**src/rtl/store_aligner.sv**
```systemverilog
// store_aligner: turns one execute-stage store (byte address, rs2, funct3)
// into one or two word-aligned memory writes with byte strobes, and stalls
// the pipeline until the last write has been acknowledged.
module store_aligner #(
    parameter int ADDR_W = 32
) (
    input  logic              clk,
    input  logic              rst,
    input  logic              st_valid,
    output logic              st_ready,
    input  logic [ADDR_W-1:0] st_addr,
    input  logic [31:0]       st_data,
    input  logic [2:0]        funct3,
    output logic              mem_req,
    input  logic              mem_ack,
    output logic [ADDR_W-1:0] mem_addr,
    output logic [31:0]       mem_wdata,
    output logic [3:0]        mem_wstrb,
    output logic              stall,
    output logic              done,
    output logic              err
);

    typedef enum logic [1:0] {
        IDLE   = 2'd0,
        FIRST  = 2'd1,
        SECOND = 2'd2
    } state_t;

    state_t state_reg;
    state_t state_next;

    logic              accept;
    logic              f3_valid;
    logic [3:0]        byte_mask;
    logic [31:0]       masked_data;
    logic [63:0]       shifted_next;
    logic [7:0]        strobe_next;

    logic [ADDR_W-1:0] mem_addr_reg;
    logic [31:0]       mem_wdata_reg;
    logic [3:0]        mem_wstrb_reg;
    logic [31:0]       hi_data_reg;
    logic [3:0]        hi_strb_reg;
    logic              split_reg;
    logic              done_reg;
    logic              err_reg;

    assign accept = st_valid && st_ready;

    // Decode the store width into a byte mask; unknown encodings are rejected.
    always_comb begin
        byte_mask = 4'b0000;
        f3_valid  = 1'b1;
        case (funct3)
            3'b000:  byte_mask = 4'b0001;
            3'b001:  byte_mask = 4'b0011;
            3'b010:  byte_mask = 4'b1111;
            default: f3_valid  = 1'b0;
        endcase
    end

    // Keep only the bytes the width covers so uncovered lanes write as zero.
    generate
        for (genvar gi = 0; gi < 4; gi++) begin : g_lane_mask
            assign masked_data[8*gi +: 8] = byte_mask[gi] ? st_data[8*gi +: 8] : 8'h00;
        end
    endgenerate

    // Shift data and strobe by the byte offset across a two-word window;
    // anything landing in the upper word means the store crosses a boundary.
    assign shifted_next = {32'h0, masked_data} << {st_addr[1:0], 3'b000};
    assign strobe_next  = {4'b0000, byte_mask} << st_addr[1:0];

    // State register.
    always_ff @(posedge clk) begin
        if (rst) begin
            state_reg <= IDLE;
        end else begin
            state_reg <= state_next;
        end
    end

    // Next-state logic: accept in IDLE, advance on each acknowledged write.
    always_comb begin
        state_next = state_reg;
        case (state_reg)
            IDLE: begin
                if (accept && f3_valid) begin
                    state_next = FIRST;
                end
            end
            FIRST: begin
                if (mem_ack) begin
                    state_next = split_reg ? SECOND : IDLE;
                end
            end
            SECOND: begin
                if (mem_ack) begin
                    state_next = IDLE;
                end
            end
            default: state_next = IDLE;
        endcase
    end

    // Status outputs derived from the current state.
    always_comb begin
        mem_req  = (state_reg != IDLE);
        stall    = (state_reg != IDLE);
        st_ready = (state_reg == IDLE) && !rst;
    end

    // Write beat registers: load the first beat at accept, swap in the upper
    // beat when the first one is acknowledged on a split store.
    always_ff @(posedge clk) begin
        if (rst) begin
            mem_addr_reg  <= '0;
            mem_wdata_reg <= '0;
            mem_wstrb_reg <= '0;
            hi_data_reg   <= '0;
            hi_strb_reg   <= '0;
            split_reg     <= 1'b0;
        end else if (state_reg == IDLE && accept && f3_valid) begin
            mem_addr_reg  <= {st_addr[ADDR_W-1:2], 2'b00};
            mem_wdata_reg <= shifted_next[31:0];
            mem_wstrb_reg <= strobe_next[3:0];
            hi_data_reg   <= shifted_next[63:32];
            hi_strb_reg   <= strobe_next[7:4];
            split_reg     <= |strobe_next[7:4];
        end else if (state_reg == FIRST && mem_ack && split_reg) begin
            mem_addr_reg  <= mem_addr_reg + ADDR_W'(4);
            mem_wdata_reg <= hi_data_reg;
            mem_wstrb_reg <= hi_strb_reg;
        end
    end

    // Completion pulses: done after the final ack or after a rejected funct3.
    always_ff @(posedge clk) begin
        if (rst) begin
            done_reg <= 1'b0;
            err_reg  <= 1'b0;
        end else begin
            done_reg <= (accept && !f3_valid)
                     || (state_reg == FIRST && mem_ack && !split_reg)
                     || (state_reg == SECOND && mem_ack);
            err_reg  <= accept && !f3_valid;
        end
    end

    assign mem_addr  = mem_addr_reg;
    assign mem_wdata = mem_wdata_reg;
    assign mem_wstrb = mem_wstrb_reg;
    assign done      = done_reg;
    assign err       = err_reg;

endmodule

```
**config.mk**
```make
export PLATFORM = asap7
export DESIGN_NAME = store_aligner
export DESIGN_NICKNAME = d
export VERILOG_FILES = /design/src/rtl/store_aligner.sv
export SDC_FILE = /design/constraint.sdc
export NUM_CORES = 1
export LEC_CHECK = 0
export BUFFER_PORTS_ARGS = -buffer_cell BUFx4_ASAP7_75t_R
export CORE_MARGIN = 1
export CORE_UTILIZATION = 56
export CORNER = WC
export DETAILED_ROUTE_END_ITERATION = 12
export PLACE_DENSITY = 0.88
export REMOVE_ABC_BUFFERS = 1
export SKIP_CTS_REPAIR_TIMING = 1
export SYNTH_ARGS = -nofsm -noshare
export SYNTH_HDL_FRONTEND = slang
export SYNTH_SLANG_ARGS = --single-unit
```
**constraint.sdc**
```tcl
# times in ps, capacitances in fF
create_clock -name clk -period 650 [get_ports clk]
set_clock_uncertainty 10 [all_clocks]
set_input_delay 32.5 -clock clk [delete_from_list [all_inputs] [get_ports clk]]
set_output_delay 32.5 -clock clk [all_outputs]
set_load 0.5 [all_outputs]
```
Word level (Yosys, flattened, before mapping)
Cells that the tools add are included.

$add $sub $neg: 1. Equal/unequal tests: 7. Shift-type cells: 2. Multiplexer cells: 17. Reduce and logical (&&, ||, !) cells: 23.

Operators by type and width (number): $mux W32 (4); $shl A32 B5 Y64 (1); $add A32 B3 Y32 const B (1); $mux W8 (4); $pmux W4 S3 (1); $logic_and A1 B1 Y1 (10); $mux W2 (4); $mux W4 (2); $shl A4 B2 Y8 (1); $ne A2 B2 Y1 const B (3); $pmux W2 S3 (1); $reduce_bool A2 Y1 (2); $reduce_or A4 Y1 (1); $eq A3 B1 Y1 const B (1); $eq A3 B2 Y1 const B (1); $logic_not A1 Y1 (3); $logic_not A3 Y1 (1); $reduce_and A3 Y1 (1); $reduce_or A3 Y1 (1); $eq A2 B1 Y1 const B (1); $eq A2 B2 Y1 const B (1); $logic_not A2 Y1 (1); $logic_or A1 B1 Y1 (2); $reduce_or A2 Y1 (1); $mux W1 (1).

Register bits after elaboration: 109. Bits of input ports: 71.

Longest topological paths before layout
Gate-level depths: netlist of run 1.

Depth after elaboration: 7. Mapped depth: 9. Gate-level depth less buffers: 5.

Worst setup path after synthesis of run 1
No wires, ideal clock.

Path kind: register to register. Start point: register mem_addr_reg[9] (netlist: mem_addr[9]). End point: register mem_addr_reg[28] (netlist: mem_addr[28]). Library setup time: 7.9 ps. Arrival time: 453.2 ps. Required time: 632.1 ps. Setup slack: 178.9 ps. Stages on the path, launching flop included: 9. Period minus slack after synthesis: 471.1 ps. Path through: DFFHQNx1 > BUFx6f > OR5x2 > OR2x6 > BUFx12f > OR3x1 > OR3x1 > OA211x2 > BUFx6f.

Cells in the longest elaborated chain, start to end: 3.

Ends and longest elaborated chain: from (decl) (line 40) `logic [ADDR_W-1:0] mem_addr_reg;`; from (signal assigned) (line 125) `mem_addr_reg <= {st_addr[ADDR_W-1:2], 2'b00};`; from (signal assigned) (line 132) `mem_addr_reg <= mem_addr_reg + ADDR_W'(4);`; $add A32 B3 Y32 (line 132); $mux W32 (line 131) `end else if (state_reg == FIRST && mem_ack && split_reg) begin`; $mux W32 (line 124) `end else if (state_reg == IDLE && accept && f3_valid) begin`.

No other way between the ends. The select of a mux whose other input is x is not followed. A chain may end at the register's enable or synchronous reset.

Worst setup path in the final report of run 1
Start point: register state_reg[0]. End point: register mem_addr_reg[19] (netlist: mem_addr[19]).

Cells in the longest elaborated chain, start to end: 6. Elaborated cells between the ends (all ways): 10.

Ends and longest elaborated chain: from (decl) (line 30) `state_t state_reg;`; from (signal assigned) (line 80) `state_reg <= state_next;`; $logic_not A2 Y1 (line 111, 124); $logic_and A1 B1 Y1 (line 111) `st_ready = (state_reg == IDLE) && !rst;`; $logic_and A1 B1 Y1 (line 49) `assign accept = st_valid && st_ready;`; $logic_and A1 B1 Y1 (2 in series) (line 124); $mux W32 or $reduce_bool A2 Y1 (tied branches).

Parallel ways exist; a longest one is shown, timed or not.

==> results.json, run 1 <==
{
  "status": "finished clean",
  "wire_per_inst_um": 2.24,
  "fp.dieW_um": 14.5,
  "swShare_pct": 28.9,
  "avgSynthCellArea_um2": 0.120,
  "yosysMostFrequentCell": "INVx1",
  "cp_top_family": "compound AO/OA/AOI/OAI gates",
  "end_kind": "flop",
  "max_slew.worst_pin.slew_ps": 215,
  "numCtsBuffers": 9,
  "maxCapViolations": 0,
  "synth_top_area_cell": "DFFHQNx1",
  "yosys-top-cells-area": "DFFHQNx1 (32%), INVx1 (5.7%), OR3x1 (5.3%)",
  "post_route_cells_drive_above_1_share_pct": 43.4,
  "top_usage_layer": "M2",
  "max_freq_mhz": 1810,
  "p_seq_share_pct": 51.7,
  "grt_max_degree": 50,
  "synth_cell_types": 42,
  "relSlewSlack_pct": 32.9,
  "m2_usage_pct": 26.9,
  "drt_iter0_markers": 170,
  "slowest_stage": "DFFHQNx1",
  "critPathLaunchType": "flop",
  "synth_commonest_cells": "INVx1 (113), DFFHQNx1 (97), BUFx2 (62)",
  "pwr-share-comb_pct": 21.0,
  "pre_cts_ws_ps": 120,
  "power_uw": 289,
  "r2r_cells": 6,
  "timing.rr.start": "state_reg[0]",
  "period_needed_ps": 551,
  "layout.nets": 936,
  "regToRegSetupSlack_ps": 99,
  "p_leak_uw": 1.45,
  "cts_sinks": 97,
  "synthDominantCellAreaShare_pct": 32.4,
  "required_ps": 735,
  "rows": 45,
  "largest_reg_flops": 32,
  "cts_tree": "built",
  "grt-ovfl-total": 0,
  "start_util_pct": 57.9,
  "hp-start": "rst",
  "cts_root_buf": "BUFx4",
  "setup_slack_ps": 98.8,
  "setup_violations": 0,
  "critPathMaxFanout": 49,
  "fp.dieArea_um2": 210,
  "cp_cell_sequence": "NAND2x2 -> OR4x1 -> BUFx3 -> OA211x2 -> AO21x1 -> AO221x1",
  "yosys_register_bits": 97,
  "area_delta_synth_final_pct": 19.5,
  "arrival_ps": 636,
  "whs_endpoint": "mem_addr[26]",
  "drtPass1Iterations": 4,
  "hold_viol": 0,
  "whs_path_depth": 3,
  "crit_buf_inv": 1,
  "vias_per_cell": 7.54,
  "cellInternalPower_uw": 204,
  "m4_usage_pct": 4.34,
  "grt_pass1_wl_um": 3270,
  "io_pins": 144,
  "antenna_left": 0,
  "drv_slew": 0,
  "use_m3_pct": 24.3,
  "ys_seq_area_share_pct": 32.4,
  "timing.rr.end": "mem_addr[19]",
  "max-vdd-ir-drop_uv": 1360,
  "slowest_delay_ps": 133,
  "fp.dieH_um": 14.5,
  "synth_warnings": 1,
  "route.detailed.drc": 0,
  "num_antenna_cells": 0,
  "grt.total_usage_pct": 12.1,
  "clock_latency_ps": 100,
  "cts_max_level": 3,
  "period_share_pct": 84.8,
  "finalWirelength_um": 2160,
  "p_clk_share_pct": 27.3,
  "hold_class": "input pin to flop",
  "fill_cells": 743,
  "power_switching_uw": 83.4,
  "synth_flop_cell": "DFFHQNx1",
  "synthCells": 730,
  "dp_hpwl_um": 1510,
  "gp_congestion": 0.581,
  "rsz0062_at_grt": "false",
  "dr_total_vias": 7237,
  "crit_type": "flop to flop",
  "port_buffers": 141,
  "netlist_area_um2": 87.4,
  "path_clk_slew_ps": 46,
  "first_global_vias": 6595,
  "coreArea_um2": 151,
  "async_flop_share_pct": 0,
  "power_per_cell_area_nw_per_um2": 2770,
  "cts_buffer_depth": 2
}
## final cells by class
| cell class | count | area, um^2 | area share (%) |
|---|---|---|---|
| tap | 90 | 2.62 | 2.51 |
| multi-input combinational | 432 | 46.9 | 44.9 |
| sequential | 97 | 28.3 | 27.1 |
| tie | 2 | 0.0875 | 0.0838 |
| timing repair buffer | 210 | 19.5 | 18.7 |
| clock buffer | 10 | 1.04 | 0.992 |
| inverter | 113 | 4.97 | 4.76 |
| clock inverter | 6 | 1.01 | 0.964 |
## metal layers
metal	wire, um	share of wire, %
M3	1050	49
M5	69	3.2
M4	307	14
M7	0	0
M6	0	0
M2	728	34
## cells by family (layout without fill, tap and decap cells)
| logic type | Yosys count | in the layout | share of synthesized area, % |
|---|---|---|---|
| and+or+nand+nor | 194 | 194 | 20.4 |
| xor gates and xnor gates | 6 | 6 | 1.13 |
| buffers and inverters | 200 | 339 | 14.0 |
| DFF | 97 | 97 | 32.4 |
| AOI/OAI and AO/OA | 232 | 232 | 32.1 |
| other | 1 | 2 | 0.0501 |
## worst register-to-register path: stages (launching register included)
cell	delay, ps
DFFHQNx1	133
NAND2x2	40
OR4x1	76
BUFx3	91
OA211x2	115
AO21x1	36
AO221x1	46
## how the worst max path moves through the flow
stage | from | endpoint | slack (ps) | depth (start not counted)
after floorplan | rst | hi_data_reg[16] | -81 | 5
after global placement | state_reg[0] | mem_addr[19] | 135 | 6
after detailed placement | state_reg[0] | mem_addr[19] | 120 | 6
after CTS | state_reg[0] | mem_addr[19] | 112 | 6
after global routing | state_reg[0] | mem_addr[19] | 94 | 6
final | state_reg[0] | mem_addr[19] | 99 | 6
## cell usage in the layout, fill, tap and decap left out, drive strengths merged
cell type	instances
AOI221	11
CKINVDC	2
OAI21	23
AO22	8
AND5	2
OR3	53
OA211	35
NAND2	25
OR2	18
AO221	5
DFFHQN	97
OA21	41
AOI211	10
AO21	37
AND2	25
OAI22	1
OA22	1
TIELO	2
OA33	16
OR4	18
XOR2	1
OR5	8
INV	117
XNOR2	5
AND4	5
AOI21	24
OA222	1
AOI22	8
BUF	220
NOR2	30
AO32	11
AND3	10
## power by group through the flow
stage / clock network [uW] / logic [uW] / registers, uW
after detailed placement: 0 / 55.5 / 155
after global routing: 82.7 / 63.0 / 150
final: 78.8 / 60.5 / 149
after floorplan: 0 / 28.6 / 155
after global placement: 0 / 54.9 / 155
after CTS: 78.9 / 55.7 / 149
## per-stage QoR
stage                     hold WS [ps]  utilization (%)  cell area (um^2)  instances  TNS (ps)
after floorplan                   13.8                -              80.2        644     -1467
after global placement            71.7             65.1              98.3        888         0
after detailed placement          73.3             65.1              98.3        888         0
after CTS                        -41.0             66.5               100        904         0
after global routing            -0.181             69.2               104        960         0
final                             5.37             69.2               104        960         0
Power figures use the tool's default switching activity.
==> run 2, diff against run 1 <==
==> constraint.sdc (replaced) <==
# times in ps, capacitances in fF
create_clock -name clk -period 535 [get_ports clk]
set_clock_uncertainty 10 [all_clocks]
set_input_delay 26.75 -clock clk [delete_from_list [all_inputs] [get_ports clk]]
set_output_delay 26.75 -clock clk [all_outputs]
set_load 0.5 [all_outputs]
==> results.json, run 2 (synthesized netlist as in run 1, its figures left out) <==
{
  "status": "finished clean",
  "wire_per_inst_um": 2.25,
  "max-vdd-ir-drop_uv": 1430,
  "maxCapViolations": 0,
  "cts_buffer_depth": 2,
  "fill_cells": 768,
  "port_buffers": 141,
  "cts_max_level": 3,
  "pre_cts_ws_ps": 49.4,
  "path_clk_slew_ps": 43,
  "cts_root_buf": "BUFx4",
  "fin_area_um2": 105,
  "setup_violations": 0,
  "clock_latency_ps": 96,
  "drt_iter0_markers": 191,
  "fp.dieArea_um2": 210,
  "grt_max_degree": 47,
  "setup_tns_ps": 0,
  "dr_total_vias": 7538,
  "crit_type": "flop to flop",
  "grt-ovfl-total": 0,
  "register_area_um2": 28.3,
  "rows": 45,
  "num_antenna_cells": 0,
  "hold_class": "input pin to flop",
  "p_leak_uw": 1.48,
  "critPathMaxFanout": 36,
  "first_global_vias": 6857,
  "period_needed_ps": 505,
  "cts_tree": "built",
  "layout.nets": 951,
  "max_freq_mhz": 1980,
  "max_slew.worst_pin.slew_ps": 224,
  "start_util_pct": 57.9,
  "layout_commonest_cell": "BUFx4",
  "drtPass1Iterations": 4,
  "dp_hpwl_um": 1540,
  "vias_per_cell": 7.73,
  "critPathLaunchType": "flop",
  "finalWirelength_um": 2200,
  "cts_sinks": 97,
  "required_ps": 595,
  "fp.dieW_um": 14.5,
  "rsz0062_at_grt": "false",
  "area_delta_synth_final_pct": 20.7,
  "coreArea_um2": 151,
  "grt.total_usage_pct": 12.4,
  "setup_slack_ps": 29.7,
  "end_kind": "flop",
  "fin_hold_ws_ps": 7.56,
  "multi_input_area_um2": 46.9,
  "relSlewSlack_pct": 29.9,
  "placed_cell_area_um2": 99.1,
  "largest_reg_flops": 32,
  "numCtsBuffers": 9,
  "drv_slew": 0,
  "hold_viol": 0,
  "route.detailed.drc": 0,
  "post_route_cells_drive_above_1_share_pct": 44.4,
  "fp.dieH_um": 14.5,
  "grt_pass1_wl_um": 3360,
  "mostFrequentLayoutCells": "BUFx4 (150), INVx1 (111), DFFHQNx1 (97), BUFx2 (79), OR3x1 (53)",
  "period_share_pct": 94.5,
  "io_pins": 144,
  "arrival_ps": 565,
  "antenna_left": 0,
  "power_per_cell_area_nw_per_um2": 3440,
  "gp_congestion": 0.578
}
run 2: cell type report:
class / instances / area share (%)
timing repair buffer: 225 / 19.6
sequential: 97 / 26.8
inverter: 113 / 4.71
clock buffer: 13 / 1.66
multi-input combinational: 432 / 44.4
tap: 90 / 2.49
tie: 2 / 0.0830
clock inverter: 3 / 0.207
run 2: final timing paths:
check	end	slack (ps)	depth (start not counted)	startpoint
worst max-delay path	mem_wdata[20]	30	6	state_reg[0]
worst min-delay path	mem_addr[16]	8	3	st_addr[16]
worst max register to register	mem_wdata[20]	30	6	state_reg[0]
worst min register to register	mem_wdata[16]	78	1	mem_wdata[16]
run 2: per-stage QoR:
| step | total power [uW] | std cells | util, % |
|---|---|---|---|
| floorplan | 223 | 644 | - |
| global placement | 256 | 899 | 65.7 |
| detailed placement | 257 | 899 | 65.7 |
| CTS | 356 | 915 | 67.0 |
| global route | 371 | 975 | 69.9 |
| finish | 363 | 975 | 69.9 |
run 2: power by group:
group          total, uW  switching [uW]  internal, uW
clock network        107            56.4          50.5
logic               74.5            33.3          40.1
registers            181            5.02           176
total                363            94.7           267
run 2: routing by layer:
layer  global-route usage (%)  routed length (um)  vias up  part of all wire [%]
M1                          -                   -     2826                     -
M2                       26.9                 718     3975                    33
M3                       25.8                1100      658                    50
M4                       3.55                 299       79                    14
M5                       3.93                  82        0                   3.7
M6                          0                   0        0                     0
M7                          0                   0        -                     0
run 2: critical path, cell delays in order (launching register included):
cell	delay (ps)
DFFHQNx1	135
NAND2x2	39
OR5x1	76
BUFx3	70
OR3x1	58
OA211x2	57
AOI211x1	24
==> run 3, diff against run 2 <==
--- a/config.mk
+++ b/config.mk
@@ -10,7 +10,7 @@
 export CORE_UTILIZATION = 56
 export CORNER = WC
 export DETAILED_ROUTE_END_ITERATION = 12
-export PLACE_DENSITY = 0.88
+export PLACE_DENSITY = 0.9
 export REMOVE_ABC_BUFFERS = 1
 export SKIP_CTS_REPAIR_TIMING = 1
 export SYNTH_ARGS = -nofsm -noshare
==> results.json, run 3 (synthesized netlist as in run 1, its figures left out) <==
{
  "area_delta_synth_final_pct": 21.3,
  "dp_hpwl_um": 1540,
  "cts_root_buf": "BUFx4",
  "grt_pass1_wl_um": 3400,
  "power_switching_uw": 95.9,
  "drtPass1Iterations": 4,
  "route.detailed.drc": 0,
  "vias_per_cell": 7.64,
  "grt_max_degree": 47,
  "antenna_left": 0,
  "cellInternalPower_uw": 286,
  "rows": 45,
  "finalWirelength_um": 2210,
  "grt-ovfl-total": 0,
  "slowest_delay_ps": 117,
  "p_seq_share_pct": 47.3,
  "final_cell_count_no_fill": 974,
  "hold_class": "input pin to flop",
  "dp.cells": 896,
  "mostFrequentLayoutCells": "BUFx4 (150), INVx1 (111), DFFHQNx1 (97), BUFx2 (77), OR3x1 (53)",
  "slowest_stage": "DFFHQNx1",
  "required_ps": 619,
  "gp_congestion": 0.581,
  "post_route_cells_drive_above_1_share_pct": 44.3,
  "cts_sinks": 97,
  "hold_viol": 0,
  "port_buffers": 141,
  "cts_buffer_depth": 2,
  "critPathLaunchType": "flop",
  "setup_violations": 0,
  "io_pins": 144,
  "num_antenna_cells": 0,
  "layout.nets": 950,
  "p_clk_share_pct": 33.2,
  "largest_reg_flops": 32,
  "drv_slew": 0,
  "dr_total_vias": 7441,
  "relSlewSlack_pct": 30.4,
  "max_slew.worst_pin.slew_ps": 223,
  "end_kind": "flop",
  "start_util_pct": 57.9,
  "max-vdd-ir-drop_uv": 1500,
  "status": "finished clean",
  "fp.dieW_um": 14.5,
  "period_needed_ps": 492,
  "pwr-share-comb_pct": 19.4,
  "clock_latency_ps": 98,
  "coreArea_um2": 151,
  "maxCapViolations": 0,
  "setup_tns_ps": 0,
  "cts_tree": "built",
  "power_per_cell_area_nw_per_um2": 3620,
  "period_share_pct": 91.9,
  "drt_iter0_markers": 223,
  "cp_cell_sequence": "BUFx2 -> INVx1 -> AND4x1 -> BUFx6f -> AO21x1 -> OAI21x1 -> OA211x2",
  "cp_top_family": "buffers and inverters",
  "layout_commonest_cell": "BUFx4",
  "cts_max_level": 3,
  "wire_per_inst_um": 2.27,
  "crit_type": "flop to flop",
  "critPathMaxFanout": 27,
  "arrival_ps": 575,
  "fp.dieH_um": 14.5,
  "path_clk_slew_ps": 42,
  "fp.dieArea_um2": 210,
  "grt.total_usage_pct": 12.5,
  "crit_buf_inv": 3,
  "numCtsBuffers": 9,
  "max_freq_mhz": 2030,
  "first_global_vias": 6743,
  "swShare_pct": 25.0,
  "rsz0062_at_grt": "false",
  "p_leak_uw": 1.49
}
-- run 3: changes by cell type in the layout (fill, tap and decap cells not counted) --
cell / previous run / this run
BUFx10: 1 / 2
BUFx2: 79 / 77
BUFx24: 1 / 2
BUFx3: 4 / 3
BUFx5: 2 / 3
BUFx6f: 0 / 1
INVx3: 3 / 1
-- run 3: layout make-up --
| type | instances | area, um^2 |
|---|---|---|
| Inverter | 113 | 4.97 |
| Clock buffer | 15 | 2.39 |
| Timing Repair Buffer | 224 | 20.7 |
| Sequential cell | 97 | 28.3 |
| Fill cell | 730 | 44.9 |
| Tie cell | 2 | 0.0875 |
| Clock inverter | 1 | 0.0729 |
| Tap cell | 90 | 2.62 |
| Multi-Input combinational cell | 432 | 46.9 |
-- run 3: final timing paths --
path,startpoint,end,slack (ps),cells past startpoint
worst max register to register,state_reg[0],mem_wdata[6],43,7
worst max-delay path,state_reg[0],mem_wdata[6],43,7
worst min register to register,mem_wdata[20],mem_wdata[20],77,1
worst min-delay path,st_addr[16],mem_addr[16],7,3
-- run 3: power groups by stage --
| stage | sequential, uW | clock, uW | combinational (uW) |
|---|---|---|---|
| 4_1_cts | 181 | 127 | 68.3 |
| 3_5_place_dp | 189 | 0 | 68.0 |
| 6_report | 181 | 127 | 74.5 |
| 3_3_place_gp | 188 | 0 | 67.1 |
| 2_1_floorplan | 188 | 0 | 34.6 |
| 5_1_grt | 182 | 132 | 77.7 |
-- run 3: routing by layer --
metal	part of all wire (%)	up-vias	GRT usage (%)	wire [um]
M6	0	0	0	0
M3	49	661	25.1	1080
M2	34	3867	28.4	746
M4	14	89	2.98	299
M5	4.0	0	4.40	88
M7	0	-	0	0
M1	-	2824	-	-
-- run 3: per-stage QoR --
step                      total power (uW)  cell area, um^2  utilization, %  hold WS [ps]  setup WS [ps]
final                                  383              106            70.2          6.62           43.5
after floorplan                        223             80.2               -          8.07           -191
after CTS                              377              101            67.2         -44.5           56.8
after global routing                   392              106            70.2         0.448           33.0
after detailed placement               257             99.0            65.6          67.9           62.3
after global placement                 256             99.0            65.6          66.3           70.3
-- run 3: tightest hold or removal path, delay by kind of cell --
| family | cells | cell delay [ps] |
|---|---|---|
| compound gates | 1 | 33 |
| buf+inv | 1 | 27 |
| simple gates | 1 | 25 |
